### config.mk
export PLATFORM = ihp-sg13g2
export DESIGN_NAME = borrow_select_subtractor_seq_flat
export DESIGN_NICKNAME = d
export VERILOG_FILES = /design/src/rtl/borrow_select_subtractor_seq_if.sv /design/src/rtl/borrow_select_subtractor_seq.sv /design/src/flat_wrapper.sv
export SDC_FILE = /design/constraint.sdc
export NUM_CORES = 1
export LEC_CHECK = 0
export ABC_AREA = 1
export BUFFER_PORTS_ARGS = -buffer_cell sg13g2_buf_2
export CAP_MARGIN = 30
export CORE_UTILIZATION = 51
export CTS_BUF_LIST = sg13g2_buf_8
export DETAILED_ROUTE_END_ITERATION = 6
export HOLD_SLACK_MARGIN = 0.12
export PLACE_DENSITY = 0.79
export RECOVER_POWER = 50
export SLEW_MARGIN = 20
export SYNTH_ARGS = -nofsm -noshare
export SYNTH_HDL_FRONTEND = slang
export SYNTH_SLANG_ARGS = --single-unit
### constraint.sdc
create_clock -name clk -period 1.3 [get_ports clk]
set_clock_uncertainty 0.15 [all_clocks]
set_input_delay 0.325 -clock clk [delete_from_list [all_inputs] [get_ports clk]]
set_output_delay 0.325 -clock clk [all_outputs]
set_load 0.02 [all_outputs]
### src/rtl/borrow_select_subtractor_seq_if.sv
// Operand/result bundle for the sequential borrow-select subtractor.
// The zero output exists only when ZERO_FLAG_EN is defined.
interface borrow_select_subtractor_seq_if #(
  parameter int WIDTH = 16
);
  // Valid/ready handshake on both sides: a transfer happens on a rising clock
  // edge where valid && ready are both 1. A producer holds valid and its data
  // steady until that edge. A consumer may change ready at any time.
  logic             start_valid;
  logic             start_ready;
  logic [WIDTH-1:0] a;
  logic [WIDTH-1:0] b;
  logic             bin;
  logic             done_valid;
  logic             done_ready;
  logic [WIDTH-1:0] diff;
  logic             bout;
  logic             ovf;
`ifdef ZERO_FLAG_EN
  logic             zero;
`endif

  modport master (
    output start_valid, a, b, bin, done_ready,
    input  start_ready, done_valid, diff, bout, ovf
`ifdef ZERO_FLAG_EN
    , input zero
`endif
  );

  modport slave (
    input  start_valid, a, b, bin, done_ready,
    output start_ready, done_valid, diff, bout, ovf
`ifdef ZERO_FLAG_EN
    , output zero
`endif
  );
endinterface

### src/rtl/borrow_select_subtractor_seq.sv
// Multi-cycle subtractor diff = a - b - bin, one SLICE-bit borrow-select slice per clock.
// Optional feature macro ZERO_FLAG_EN adds a registered zero flag on the result side.
module borrow_select_subtractor_seq #(
  parameter int WIDTH = 16,
  parameter int SLICE = 4
) (
  input  logic                          clk,
  input  logic                          rst_n,
  borrow_select_subtractor_seq_if.slave bus,
  output logic [1:0]                    dbg_state
);
  localparam int N  = WIDTH / SLICE;
  localparam int CW = (N > 1) ? $clog2(N) : 1;
  localparam logic [CW-1:0] LAST = CW'(N - 1);

  if ((WIDTH % SLICE) != 0 || SLICE < 1) begin : g_bad_cfg
    $error("WIDTH must be a non-zero multiple of SLICE");
  end

  typedef enum logic [1:0] {
    IDLE = 2'd0,
    RUN  = 2'd1,
    DONE = 2'd2
  } state_t;

  state_t           state;
  logic [CW-1:0]    cnt;
  logic             fin;
  logic             borrow_r;
  logic [WIDTH-1:0] a_r;
  logic [WIDTH-1:0] b_r;
  logic [SLICE-1:0] diff_sl [N];
  logic [WIDTH-1:0] diff_w;
  logic             bout_r;
  logic             ovf_r;
  logic             zero_r;

  logic [SLICE-1:0] a_sl [N];
  logic [SLICE-1:0] b_sl [N];
  logic [SLICE:0]   s0;
  logic [SLICE:0]   s1;
  logic [SLICE:0]   sel;

  for (genvar k = 0; k < N; k++) begin : g_slice
    assign a_sl[k] = a_r[k*SLICE +: SLICE];
    assign b_sl[k] = b_r[k*SLICE +: SLICE];
    assign diff_w[k*SLICE +: SLICE] = diff_sl[k];
  end

  // Both candidates are formed one bit wider; the top bit is the slice borrow-out.
  always_comb begin
    s0  = {1'b0, a_sl[cnt]} - {1'b0, b_sl[cnt]};
    s1  = {1'b0, a_sl[cnt]} - {1'b0, b_sl[cnt]} - {{SLICE{1'b0}}, 1'b1};
    sel = borrow_r ? s1 : s0;
  end

  always_ff @(posedge clk) begin
    if (!rst_n) begin
      state    <= IDLE;
      cnt      <= '0;
      fin      <= 1'b0;
      borrow_r <= 1'b0;
      a_r      <= '0;
      b_r      <= '0;
      bout_r   <= 1'b0;
      ovf_r    <= 1'b0;
      zero_r   <= 1'b0;
      for (int k = 0; k < N; k++) diff_sl[k] <= '0;
    end else begin
      case (state)
        IDLE: begin
          if (bus.start_valid) begin
            a_r      <= bus.a;
            b_r      <= bus.b;
            borrow_r <= bus.bin;
            cnt      <= '0;
            fin      <= 1'b0;
            state    <= RUN;
          end
        end
        RUN: begin
          // After the last slice lands, one more cycle derives the flags from the full diff.
          if (fin) begin
            ovf_r  <= (a_r[WIDTH-1] != b_r[WIDTH-1]) && (diff_w[WIDTH-1] != a_r[WIDTH-1]);
            zero_r <= (diff_w == '0);
            fin    <= 1'b0;
            cnt    <= '0;
            state  <= DONE;
          end else begin
            diff_sl[cnt] <= sel[SLICE-1:0];
            borrow_r     <= sel[SLICE];
            if (cnt == LAST) begin
              bout_r <= sel[SLICE];
              fin    <= 1'b1;
            end else begin
              cnt <= cnt + 1'b1;
            end
          end
        end
        DONE: begin
          if (bus.done_ready) state <= IDLE;
        end
        default: state <= IDLE;
      endcase
    end
  end

  assign bus.start_ready = (state == IDLE);
  assign bus.done_valid  = (state == DONE);
  assign bus.diff        = diff_w;
  assign bus.bout        = bout_r;
  assign bus.ovf         = ovf_r;
  assign dbg_state       = state;

`ifdef ZERO_FLAG_EN
  assign bus.zero = zero_r;
`else
  logic unused_zero;
  assign unused_zero = zero_r;
`endif
endmodule

### src/flat_wrapper.sv
// flat-port wrapper written by rule: the top's interface ports become plain ports
module borrow_select_subtractor_seq_flat 
#(
  parameter int WIDTH = 16,
  parameter int SLICE = 4
)
  (clk, rst_n, dbg_state, bus_start_valid, bus_a, bus_b, bus_bin, bus_done_ready, bus_start_ready, bus_done_valid, bus_diff, bus_bout, bus_ovf);
  borrow_select_subtractor_seq_if #(.WIDTH(WIDTH)) bus_i ();
  input  logic clk;
  input  logic rst_n;
  output logic [1:0] dbg_state;
  input wire logic [$bits(bus_i.start_valid)-1:0] bus_start_valid;
  input wire logic [$bits(bus_i.a)-1:0] bus_a;
  input wire logic [$bits(bus_i.b)-1:0] bus_b;
  input wire logic [$bits(bus_i.bin)-1:0] bus_bin;
  input wire logic [$bits(bus_i.done_ready)-1:0] bus_done_ready;
  output wire logic [$bits(bus_i.start_ready)-1:0] bus_start_ready;
  output wire logic [$bits(bus_i.done_valid)-1:0] bus_done_valid;
  output wire logic [$bits(bus_i.diff)-1:0] bus_diff;
  output wire logic [$bits(bus_i.bout)-1:0] bus_bout;
  output wire logic [$bits(bus_i.ovf)-1:0] bus_ovf;
  assign bus_i.start_valid = bus_start_valid;
  assign bus_i.a = bus_a;
  assign bus_i.b = bus_b;
  assign bus_i.bin = bus_bin;
  assign bus_i.done_ready = bus_done_ready;
  assign bus_start_ready = bus_i.start_ready;
  assign bus_done_valid = bus_i.done_valid;
  assign bus_diff = bus_i.diff;
  assign bus_bout = bus_i.bout;
  assign bus_ovf = bus_i.ovf;
  borrow_select_subtractor_seq #(.WIDTH(WIDTH), .SLICE(SLICE)) u_core (.clk(clk), .rst_n(rst_n), .bus(bus_i), .dbg_state(dbg_state));
endmodule
# Word level (Yosys, flattened, before mapping)

Memory sizes are Yosys's and may differ from the RTL's.
Index checks and enable logic that the tools add are counted.

Register bits: 40
Bits in writable memories: 16
Input bits: 37
Output and inout port bits: 22
Word-level logic and storage cells: 66
Memories: 1

Memory list:

| memory         | depth | width | read ports | clocked after Yosys merged registers in | write ports | line                               | RTL |
|---|---|---|---|---|---|---|---|
| u_core.diff_sl | 4     | 4     | 4          | 0                                       | 4           | borrow_select_subtractor_seq.sv:32 | `logic [SLICE-1:0] diff_sl [N];` |

$add $sub $neg: 3
Order comparisons: 1
Equal/unequal tests: 10
Mux-type cells: 30
Bitwise logic cells: 2
Reduce and logical (&&, ||, !) cells: 11

Operator list:

| operator                                                            | count |
|---|---|
| 4-bit 2-to-1 mux                                                    | 5 |
| 4-bit binary-select mux with 2-bit select                           | 2 |
| 2-bit 2-to-1 mux                                                    | 7 |
| 3-bit AND reduction                                                 | 4 |
| 1-bit 2-to-1 mux                                                    | 11 |
| 2-bit != test (second input constant)                               | 3 |
| 2-bit case mux with 3 select lines                                  | 1 |
| 2-bit AND reduction                                                 | 3 |
| 5-bit 2-to-1 mux                                                    | 1 |
| 4-bit by 4-bit subtractor with 5-bit output                         | 1 |
| 5-bit by 1-bit subtractor with 5-bit output (second input constant) | 1 |
| 2-bit == test (second input constant)                               | 2 |
| 1-bit case mux with 2 select lines                                  | 2 |
| 2-bit case mux with 2 select lines                                  | 1 |
| 4-bit OR reduction                                                  | 1 |
| 3-bit greater-or-equal comparator (second input constant)           | 1 |
| 3-bit by 2-bit != test with 1-bit output (second input constant)    | 1 |
| 2-bit NOT with 3-bit output                                         | 1 |
| 2-bit by 1-bit adder with 2-bit output (second input constant)      | 1 |
| 2-bit by 1-bit == test with 1-bit output (second input constant)    | 1 |
| 2-bit logical NOT                                                   | 1 |
| 1-bit != test                                                       | 2 |
| 2-bit by 1-bit != test with 1-bit output (second input constant)    | 1 |
| 2-bit nonzero test                                                  | 1 |
| other kinds (2)                                                     | 2 |

# Logic depth before layout (Yosys ltp)

Gate-level depths: netlist (run 1).

Word-level depth: 9
Gate-level depth with buffers: 17
Mapped depth without buffers: 16

# Worst setup path after synthesis (run 1)

OpenSTA, ideal clock, no wires.

Kind: register -> register
Start: reg u_core.cnt[1]
End: mem u_core.diff_sl[0][3]
Setup time: 124 ps
Arrival time: 1,182 ps
Data required time: 1,026 ps
Path slack: -155 ps
Stages on the path, launching flop included: 13
Buffers on the path: 1
Clock period less this slack: 1,455 ps
Cell sequence: dfrbpq_1 buf_16 inv_8 nand2_2 nor2b_2 nor2_1 nand2_2 xor2_1 nand2_2 nand2b_2 a21oi_2 xor2_1 o21ai_1

RTL lines:

| element                | line                               | RTL |
|---|---|---|
| start, declared        | borrow_select_subtractor_seq.sv:27 | `logic [CW-1:0] cnt;` |
| start signal, assigned | borrow_select_subtractor_seq.sv:96 | `cnt <= cnt + 1'b1;` |
| end, declared          | borrow_select_subtractor_seq.sv:32 |  |

==> results of run 1 <==
## routing by layer
layer / wire, um / vias to the layer above / GRT usage (%)
Metal1: - / 1483 / -
Metal2: 5590 / 1145 / 21.3
Metal3: 4040 / 79 / 11.3
Metal4: 541 / 2 / 0.337
Metal5: 32 / - / 0
## registers in the layout, indices dropped and copies added (netlist names)
name	cells
u_core.a_r	16
u_core.b_r	16
u_core.fin	1
u_core.bus.bout	1
u_core.cnt	2
u_core.bus.ovf	1
u_core.diff_sl	16
u_core.borrow_r	1
u_core.dbg_state	2
## synthesized netlist by cell type, types with 2 or more instances
cell	instances	share of area [%]
a21oi_1	38	6.8
a22oi_1	2	0.43
and3_1	2	0.50
buf_1	11	1.6
dfrbpq_1	56	54
inv_1	47	5.0
inv_8	2	0.71
nand2_1	48	6.8
nand2_2	6	1.3
nand2b_1	4	0.71
nand3_1	7	1.2
nor2_1	33	4.7
nor2_2	2	0.43
nor3_1	5	0.89
o21ai_1	59	10
xnor2_1	2	0.57
xor2_1	3	0.85
## worst reg2reg max path, stage delays in order, from the launching register on
cell      delay (ps)
dfrbpq_2         190
buf_8             90
buf_8             70
inv_8             20
nand3_1           40
nand2_1           70
nor2_1           100
xor2_1           170
nand2_2           70
nand2b_2         120
a21oi_2           90
xor2_1           240
o21ai_1          110
## worst paths after layout
kind                            cells after the start              endpoint            from  slack, ps
worst max register to register                     12  u_core.diff_sl[0][3]   u_core.cnt[0]       -360
worst min register to register                      2        u_core.b_r[10]  u_core.b_r[10]        140
worst max-delay path                               12  u_core.diff_sl[0][3]   u_core.cnt[0]       -360
worst min-delay path                                2        u_core.b_r[10]  u_core.b_r[10]        140
## per-stage QoR
stage                     cell area [um2]  power (mW)  TNS, ps
after floorplan                      5510        2.87    -1340
after global placement               6490        3.07    -3860
after detailed placement             6490        3.09    -4830
after CTS                            6870        4.07    -4510
after global routing                 6900        4.24    -8620
final                                6900        4.08    -4770
## cell families after synthesis
kind of cell              count (synthesis)  synth area share, %
buffers and inverters                    62                 8.64
other                                     1                0.142
xor gates and xnor gates                  5                 1.42
DFF                                      56                 53.8
and+or+nand+nor                         113                 17.8
AOI/OAI and AO/OA                       101                 18.2
## area by class of cell
| cell class | instances | area, um2 | area share, % |
|---|---|---|---|
| multi-input combinational | 219 | 1990 | 28.9 |
| timing repair buffer | 146 | 1210 | 17.5 |
| clock buffer | 9 | 212 | 3.08 |
| tie | 56 | 406 | 5.89 |
| sequential | 56 | 2750 | 39.8 |
| inverter | 49 | 294 | 4.26 |
| clock inverter | 7 | 38.1 | 0.552 |
## report_power, final
group | internal, mW | switching (mW)
Combinational | 0.256 | 0.365
Sequential | 2.48 | 0.0379
Clock | 0.526 | 0.411
Total | 3.26 | 0.814
## repair_timing
action,4_1_cts,5_1_grt
setup buffers,10,8
pin swaps,15,15
resized for setup,13,15
hold endpoints to repair,0,0
setup endpoints to repair,18,42
## cells in the final DEF, fill, tap and decap left out, types with 2 or more instances in the layout
master / Yosys / final
nand3_1: 7 / 7
and3_1: 2 / 2
buf_4: 0 / 2
nand2b_2: 1 / 3
o21ai_1: 59 / 59
nand2_2: 6 / 15
dfrbpq_1: 56 / 54
buf_8: 1 / 12
inv_8: 2 / 2
a21oi_1: 38 / 36
tiehi: 1 / 56
buf_2: 0 / 47
a21oi_2: 1 / 3
xnor2_1: 2 / 2
buf_1: 11 / 94
nor2_1: 33 / 29
nand2_1: 48 / 39
a22oi_1: 2 / 2
nor2_2: 2 / 6
dfrbpq_2: 0 / 2
inv_1: 47 / 53
nand2b_1: 4 / 2
xor2_1: 3 / 3
nor3_1: 5 / 4
==> flow_metrics.py, run 1 <==
metrics = {
    "placement": {
        "port_buffers": 58,
        "place_ws_ps": -375,
        "place_hpwl_mm": 8.11,
        "dp.cells": 512,
        "gp_congestion": 0.476,
    },
    "timing": {
        "rsz0062_at_grt": "true",
        "fmax_mhz": 603,
        "drv_fanout": 0,
        "hold_viol_final": 0,
        "slew_headroom_pct": 91.4,
        "timing.final.ws_setup_ps": -357,
        "min_period_over_period_pct": 127,
        "whs_ps": 141,
        "max_slew.worst_pin.slew_ps": 214,
        "setup_viol": 18,
        "period_minus_slack_ps": 1660,
        "drv_slew": 0,
    },
    "setup_path": {
        "cp_top_family": "XOR/XNOR gates",
        "end_kind": "flip-flop",
        "path_max_fanout": 8,
        "required_ps": 1200,
        "cp_num_buf_inv": 3,
        "critPathLaunchType": "flip-flop",
        "crit_type": "flip-flop to flip-flop",
        "worstPathCellList": "buf_8 -> buf_8 -> inv_8 -> nand3_1 -> nand2_1 -> nor2_1 -> xor2_1 -> nand2_2 -> nand2b_2 -> a21oi_2 -> xor2_1 -> o21ai_1",
        "cpPeakStageDelay_ps": 240,
        "worstPathArrival_ps": 1550,
        "slowest_stage": "xor2_1",
    },
    "grt": {
        "grt_pass1_vias": 2661,
        "overflow": 0,
        "grtUsageTotal_pct": 7.92,
        "grt_pass1_wl_mm": 16.1,
        "antenna_found_initial": 0,
        "grt_max_degree": 9,
    },
    "worst_hold_path": {
        "hold_path_class": "flip-flop to flip-flop",
    },
    "drt": {
        "wl_mm": 10.2,
        "post-route-drc-count": 0,
        "drtAntennaViolNets": 0,
        "num_vias": 2709,
        "drtPass1Iterations": 4,
        "drt-initial-drc-count": 153,
        "via_per_inst": 5.00,
        "post_drt_wl_per_cell_um": 18.8,
    },
    "synth": {
        "synth_cell_types": 28,
        "synthCells": 338,
        "yosysWarnings": 1,
        "yosysSeqAreaShare_pct": 53.8,
        "synthesis.area_mm2": 0.00510,
        "synth_flop_cell": "dfrbpq_1",
        "ys_ff_latch": 56,
        "avgSynthCellArea_um2": 15.1,
    },
    "floorplan": {
        "n_tap_cell": 0,
        "core_area_mm2": 0.00977,
        "io_pins": 59,
        "dieArea_mm2": 0.0182,
        "die_x_um": 135,
        "initial_core_util_pct": 52.3,
        "die_height_um": 135,
        "rows": 26,
    },
    "clocking": {
        "root_buffer": "buf_8",
        "clock_sinks": 56,
        "cts_hold_buf": 0,
        "clock_latency_ps": 180,
        "path_clk_slew_ps": 30,
        "clockBufferDepth": 2,
        "cts.htree.levels": 3,
        "cts_buffers": 9,
        "cts_tree": "built",
    },
    "finish": {
        "final_util_pct": 70.6,
        "syn_to_final_growth_pct": 35.1,
        "final_layout_size_suffix_gt1_share_pct": 17.7,
        "fillers": 497,
        "n_antenna_cell": 0,
        "fin_nets": 574,
        "fin_cells": 542,
    },
    "power_and_ir_drop": {
        "power.leakage_nw": 214,
        "power_density_mw_per_mm2": 591,
        "vdd_drop_max_v": 0.00503,
    },
    "run_status": {
        "status": "finished, violations left",
        "violations": "setup timing",
    },
    "job": {
        "max_cap_violations": 0,
    },
}
Power figures use the tool's default switching activity.
==> run 2: changes to the inputs <==
Settings changed: CELL_PAD_IN_SITES_DETAIL_PLACEMENT set to 2, CELL_PAD_IN_SITES_GLOBAL_PLACEMENT set to 2, CORE_UTILIZATION 51 to 33, PLACE_DENSITY 0.79 to not set, PLACE_DENSITY_LB_ADDON set to 0.1, SLEW_MARGIN 20 to 5.
==> flow_metrics.py, run 2 (synthesis gave the netlist of run 1 again) <==
metrics = {
    "drt": {
        "drt-initial-drc-count": 92,
        "num_vias": 2675,
        "post_drt_wl_per_cell_um": 22.5,
        "drtPass1Iterations": 4,
        "post-route-drc-count": 0,
        "wl_mm": 12.3,
        "via_per_inst": 4.88,
        "drtAntennaViolNets": 0,
        "wl_metal3_mm": 4.95,
        "wl_metal2_mm": 7.25,
        "routed.top_layer": "Metal4",
        "wl_metal4_um": 144,
    },
    "floorplan": {
        "die_height_um": 159,
        "initial_core_util_pct": 34.1,
        "die_x_um": 159,
        "n_tap_cell": 0,
        "core_area_mm2": 0.0150,
        "rows": 32,
        "io_pins": 59,
        "dieArea_mm2": 0.0254,
    },
    "setup_path": {
        "worstPathArrival_ps": 1550,
        "cpMostUsedCell": "nand2_2",
        "cp_num_buf_inv": 4,
        "worstReg2RegStart": "u_core.cnt[0]",
        "cpPeakStageDelay_ps": 190,
        "crit_type": "flip-flop to flip-flop",
        "critPathLaunchType": "flip-flop",
        "path_max_fanout": 7,
        "cp_top_family": "buffers and inverters",
        "required_ps": 1200,
        "slowest_stage": "dfrbpq_2",
        "cp-startpoint": "u_core.cnt[0]",
        "end_kind": "flip-flop",
        "worstPathCellList": "buf_8 -> nand2_2 -> buf_8 -> o21ai_1 -> nor3_2 -> xor2_1 -> inv_1 -> nand2_2 -> nand2_2 -> xor2_1 -> buf_2 -> o21ai_1",
    },
    "power_and_ir_drop": {
        "power.leakage_nw": 510,
        "swShare_pct": 21.1,
        "pwr-share-clk_pct": 23.6,
        "p_switching_mw": 0.872,
        "power_density_mw_per_mm2": 596,
        "seqPwrFrac_pct": 60.8,
        "combPwrFrac_pct": 15.5,
        "internal_power_mw": 3.26,
        "vdd_drop_max_v": 0.0136,
    },
    "timing": {
        "rsz0062_at_grt": "true",
        "period_minus_slack_ps": 1650,
        "timing.final.ws_setup_ps": -353,
        "min_period_over_period_pct": 127,
        "slew_headroom_pct": 87.3,
        "setup_viol": 18,
        "drv_fanout": 0,
        "drv_slew": 0,
        "fmax_mhz": 605,
        "whs_ps": 136,
        "max_slew.worst_pin.slew_ps": 318,
        "hold_viol_final": 0,
    },
    "clocking": {
        "clock_sinks": 56,
        "path_clk_slew_ps": 40,
        "cts_hold_buf": 0,
        "cts_buffers": 9,
        "root_buffer": "buf_8",
        "clock_latency_ps": 180,
        "clockBufferDepth": 2,
        "cts_tree": "built",
        "cts.htree.levels": 3,
    },
    "finish": {
        "fin_cells": 548,
        "final_layout_size_suffix_gt1_share_pct": 18.1,
        "syn_to_final_growth_pct": 36.0,
        "seqCellArea_mm2": 0.00275,
        "n_antenna_cell": 0,
        "final_common_cell": "buf_1",
        "largestRegisters": "u_core.a_r (16), u_core.b_r (16), u_core.diff_sl (16)",
        "fin_nets": 580,
        "multi_input_area_mm2": 0.00200,
        "fillers": 1081,
        "layout_common_cells": "98 x buf_1, 59 x o21ai_1, 56 x tiehi, 54 x inv_1, 54 x dfrbpq_1",
    },
    "run_status": {
        "status": "finished, violations left",
        "violations": "setup timing",
    },
    "placement": {
        "gp_congestion": 0.482,
        "place_hpwl_mm": 9.91,
        "dp.cells": 523,
        "port_buffers": 58,
        "place_ws_ps": -396,
    },
    "job": {
        "max_cap_violations": 0,
    },
    "grt": {
        "grt_pass1_wl_mm": 19.8,
        "grt_pass1_vias": 3021,
        "grt_max_degree": 9,
        "antenna_found_initial": 0,
        "overflow": 0,
        "grtUsageTotal_pct": 6.81,
    },
    "worst_hold_path": {
        "hold_path_class": "flip-flop to flip-flop",
        "worst_hold_startpoint": "u_core.diff_sl[3][0]",
    },
}
-- run 2: changes by cell type in the layout (fill, tap and decap cells not counted), moves of 2 or more --
cell,delta
buf_1,+4
buf_2,+2
nand2_1,-2
nand2_2,+2
nor2_1,-2
nor2_2,+2
-- run 2: routing by layer --
metal / vias to the layer above / global-route usage, %
Metal1: 1493 / -
Metal2: 1163 / 18.7
Metal3: 19 / 9.68
Metal4: 0 / 0
Metal5: - / 0
-- run 2: path summary, 6_finish.rpt --
kind                                to  slack (ps)  cells past startpoint
setup reg to reg  u_core.diff_sl[0][3]        -350                     12
hold / removal    u_core.diff_sl[3][0]         140                      2
setup / recovery  u_core.diff_sl[0][3]        -350                     12
hold reg to reg   u_core.diff_sl[3][0]         140                      2
-- run 2: final cells by class --
| cell class | count | share of cell area, % |
|---|---|---|
| Inverter | 49 | 4.21 |
| Clock inverter | 7 | 0.549 |
| Timing Repair Buffer | 152 | 18.0 |
| Multi-Input combinational cell | 219 | 28.8 |
| Clock buffer | 9 | 3.06 |
| Tie cell | 56 | 5.85 |
| Sequential cell | 56 | 39.6 |
-- run 2: through the flow --
step	TNS [ps]	util [%]	instance area [um2]	total power, mW
floorplan	-1340	-	5510	2.87
global placement	-4260	43.9	6580	3.11
global route	-7730	46.3	6940	4.32
detailed placement	-5540	43.9	6580	3.13
finish	-4850	46.3	6940	4.14
CTS	-4370	46.5	6960	4.17
-- run 2: what timing repair did --
item / 4_1_cts / 5_1_grt
pin swaps: 19 / 7
setup buffers: 8 / 1
resized for setup: 18 / 6
setup endpoints to repair: 18 / 25
-- run 2: power groups by stage --
stage,Combinational (mW),Clock (mW),Sequential (mW)
after floorplan,0.328,0,2.54
after global placement,0.568,0,2.54
after detailed placement,0.592,0,2.54
after CTS,0.637,1.01,2.52
after global routing,0.725,1.07,2.52
final,0.643,0.978,2.52
-- run 2: worst reg2reg max path: stages (launching register included) --
cell and delay (ps):
dfrbpq_2 190, buf_8 90, nand2_2 80, buf_8 100, o21ai_1 70, nor3_2 130
xor2_1 190, inv_1 90, nand2_2 50, nand2_2 60, xor2_1 100, buf_2 110
o21ai_1 100
==> run 3: changes to the inputs <==
Settings changed: CAP_MARGIN 30 to not set, CORE_MARGIN set to 24, HOLD_SLACK_MARGIN 0.12 to 0.03.
==> flow_metrics.py, run 3 (synthesis gave the netlist of run 1 again) <==
metrics = {
    "run_status": {
        "status": "finished, violations left",
        "violations": "setup timing",
    },
    "clocking": {
        "cts_buffers": 9,
        "cts_tree": "built",
        "cts.htree.levels": 3,
        "cts_hold_buf": 0,
        "clock_sinks": 56,
        "clock_latency_ps": 180,
        "path_clk_slew_ps": 30,
        "root_buffer": "buf_8",
        "clockBufferDepth": 2,
    },
    "floorplan": {
        "die_x_um": 172,
        "rows": 32,
        "io_pins": 59,
        "die_height_um": 172,
        "n_tap_cell": 0,
        "initial_core_util_pct": 33.9,
        "dieArea_mm2": 0.0297,
        "core_area_mm2": 0.0150,
    },
    "finish": {
        "n_antenna_cell": 0,
        "layout_common_cells": "102 x buf_1, 59 x o21ai_1, 56 x tiehi, 54 x inv_1, 54 x dfrbpq_1",
        "fin_cells": 554,
        "syn_to_final_growth_pct": 37.0,
        "largestRegisters": "u_core.a_r (16), u_core.b_r (16), u_core.diff_sl (16)",
        "seqCellArea_mm2": 0.00275,
        "multi_input_area_mm2": 0.00201,
        "fillers": 1053,
        "fin_nets": 586,
        "final_common_cell": "buf_1",
        "final_layout_size_suffix_gt1_share_pct": 18.6,
        "final_util_pct": 46.5,
    },
    "setup_path": {
        "worstReg2RegStart": "u_core.cnt[1]",
        "r2r_end": "u_core.diff_sl[0][2]",
        "reg2reg_setup_slack_ps": -370,
        "worstPathArrival_ps": 1580,
        "critPathLaunchType": "flip-flop",
        "crit_type": "flip-flop to flip-flop",
        "cp-startpoint": "u_core.cnt[1]",
        "required_ps": 1210,
        "cp-endpoint": "u_core.diff_sl[0][2]",
        "path_max_fanout": 8,
        "end_kind": "flip-flop",
        "reg2reg_depth": 13,
    },
    "timing": {
        "hold_viol_final": 0,
        "max_slew.worst_pin.slew_ps": 210,
        "timing.final.ws_setup_ps": -374,
        "rsz0062_at_grt": "true",
        "fmax_mhz": 597,
        "drv_slew": 0,
        "drv_fanout": 0,
        "min_period_over_period_pct": 129,
        "fin_tns_setup_ps": -5280,
        "slew_headroom_pct": 91.6,
        "setup_viol": 19,
        "whs_ps": 140,
        "period_minus_slack_ps": 1670,
    },
    "grt": {
        "grtUsageTotal_pct": 5.96,
        "overflow": 0,
        "antenna_found_initial": 0,
        "grt_pass1_wl_mm": 19.8,
        "grt_max_degree": 9,
        "grt_pass1_vias": 3040,
    },
    "power_and_ir_drop": {
        "seqPwrFrac_pct": 61.1,
        "swShare_pct": 20.6,
        "combPwrFrac_pct": 15.6,
        "total_power_mw": 4.12,
        "power.leakage_nw": 517,
        "pwr-share-clk_pct": 23.3,
        "vdd_drop_max_v": 0.0101,
        "internal_power_mw": 3.27,
        "power_density_mw_per_mm2": 589,
        "p_switching_mw": 0.848,
    },
    "placement": {
        "port_buffers": 58,
        "gp_congestion": 0.484,
        "place_hpwl_mm": 10.3,
        "dp.cells": 530,
    },
    "drt": {
        "post_drt_wl_per_cell_um": 22.6,
        "drtPass1Iterations": 4,
        "post-route-drc-count": 0,
        "drtAntennaViolNets": 0,
        "wl_mm": 12.5,
        "via_per_inst": 4.90,
        "drt-initial-drc-count": 119,
        "num_vias": 2713,
    },
    "worst_hold_path": {
        "hold_path_class": "flip-flop to flip-flop",
    },
    "job": {
        "max_cap_violations": 0,
    },
}
run 3: cell count changes in the layout (fill, tap and decap cells not counted):
cell / before / now
nor2_2: 8 / 10
and2_2: 0 / 1
nor2_1: 27 / 25
a21oi_2: 2 / 3
nand2_2: 17 / 15
buf_1: 98 / 102
buf_4: 3 / 5
nand2_1: 37 / 39
and2_1: 1 / 0
a21oi_1: 37 / 36
buf_8: 11 / 10
buf_2: 49 / 50
run 3: what timing repair did:
action,4_1_cts,5_1_grt
gates resized for setup,17,12
setup buffers,5,3
endpoints found under the setup margin,18,37
pin swaps,19,11
run 3: worst max-delay path, stage by stage (launching register included):
cell,delay [ps]
dfrbpq_2,270
buf_1,120
nand2_2,80
nor2_1,80
nor2_1,60
nand2_2,40
or2_1,100
nand2_2,70
inv_1,40
nand2b_1,90
and3_1,100
o21ai_1,160
buf_2,140
o21ai_1,60
run 3: layout make-up:
cell class / count / share of cell area, %
clock buffers: 9 / 3.04
clock inverters: 7 / 0.545
inverters: 49 / 4.18
multi-input cells: 219 / 28.7
flip-flops and latches: 56 / 39.3
tie cells: 56 / 5.81
repair buffers: 158 / 18.4
run 3: worst min-delay path by stage:
stage          slack (ps)  depth (start not counted)                   end                 start
2_1_floorplan         120                          2         u_core.b_r[4]         u_core.b_r[4]
4_1_cts               150                          2  u_core.diff_sl[1][3]  u_core.diff_sl[1][3]
6_report              140                          2  u_core.diff_sl[3][2]  u_core.diff_sl[3][2]
3_5_place_dp          140                          2  u_core.diff_sl[1][3]  u_core.diff_sl[1][3]
3_3_place_gp          130                          2  u_core.diff_sl[3][0]  u_core.diff_sl[3][0]
5_1_grt               160                          2  u_core.diff_sl[3][0]  u_core.diff_sl[3][0]
run 3: per-stage QoR:
stage	worst slack, ps	cell area, um2
2_1_floorplan	-135	5510
3_3_place_gp	-365	6630
3_5_place_dp	-416	6630
4_1_cts	-366	6990
5_1_grt	-510	6990
6_report	-374	6990
run 3: per-layer routing:
| layer | GRT usage [%] | vias up | wire [um] |
|---|---|---|---|
| Metal1 | - | 1510 | - |
| Metal2 | 15.9 | 1183 | 7260 |
| Metal3 | 8.66 | 20 | 5110 |
| Metal4 | 0.123 | 0 | 135 |
| Metal5 | 0 | - | 0 |
run 3: power by group through the flow:
stage | Sequential [mW] | Combinational (mW) | Clock, mW
2_1_floorplan | 2.54 | 0.328 | 0
3_3_place_gp | 2.54 | 0.576 | 0
3_5_place_dp | 2.54 | 0.596 | 0
4_1_cts | 2.52 | 0.634 | 1.01
5_1_grt | 2.52 | 0.725 | 1.06
6_report | 2.52 | 0.643 | 0.958
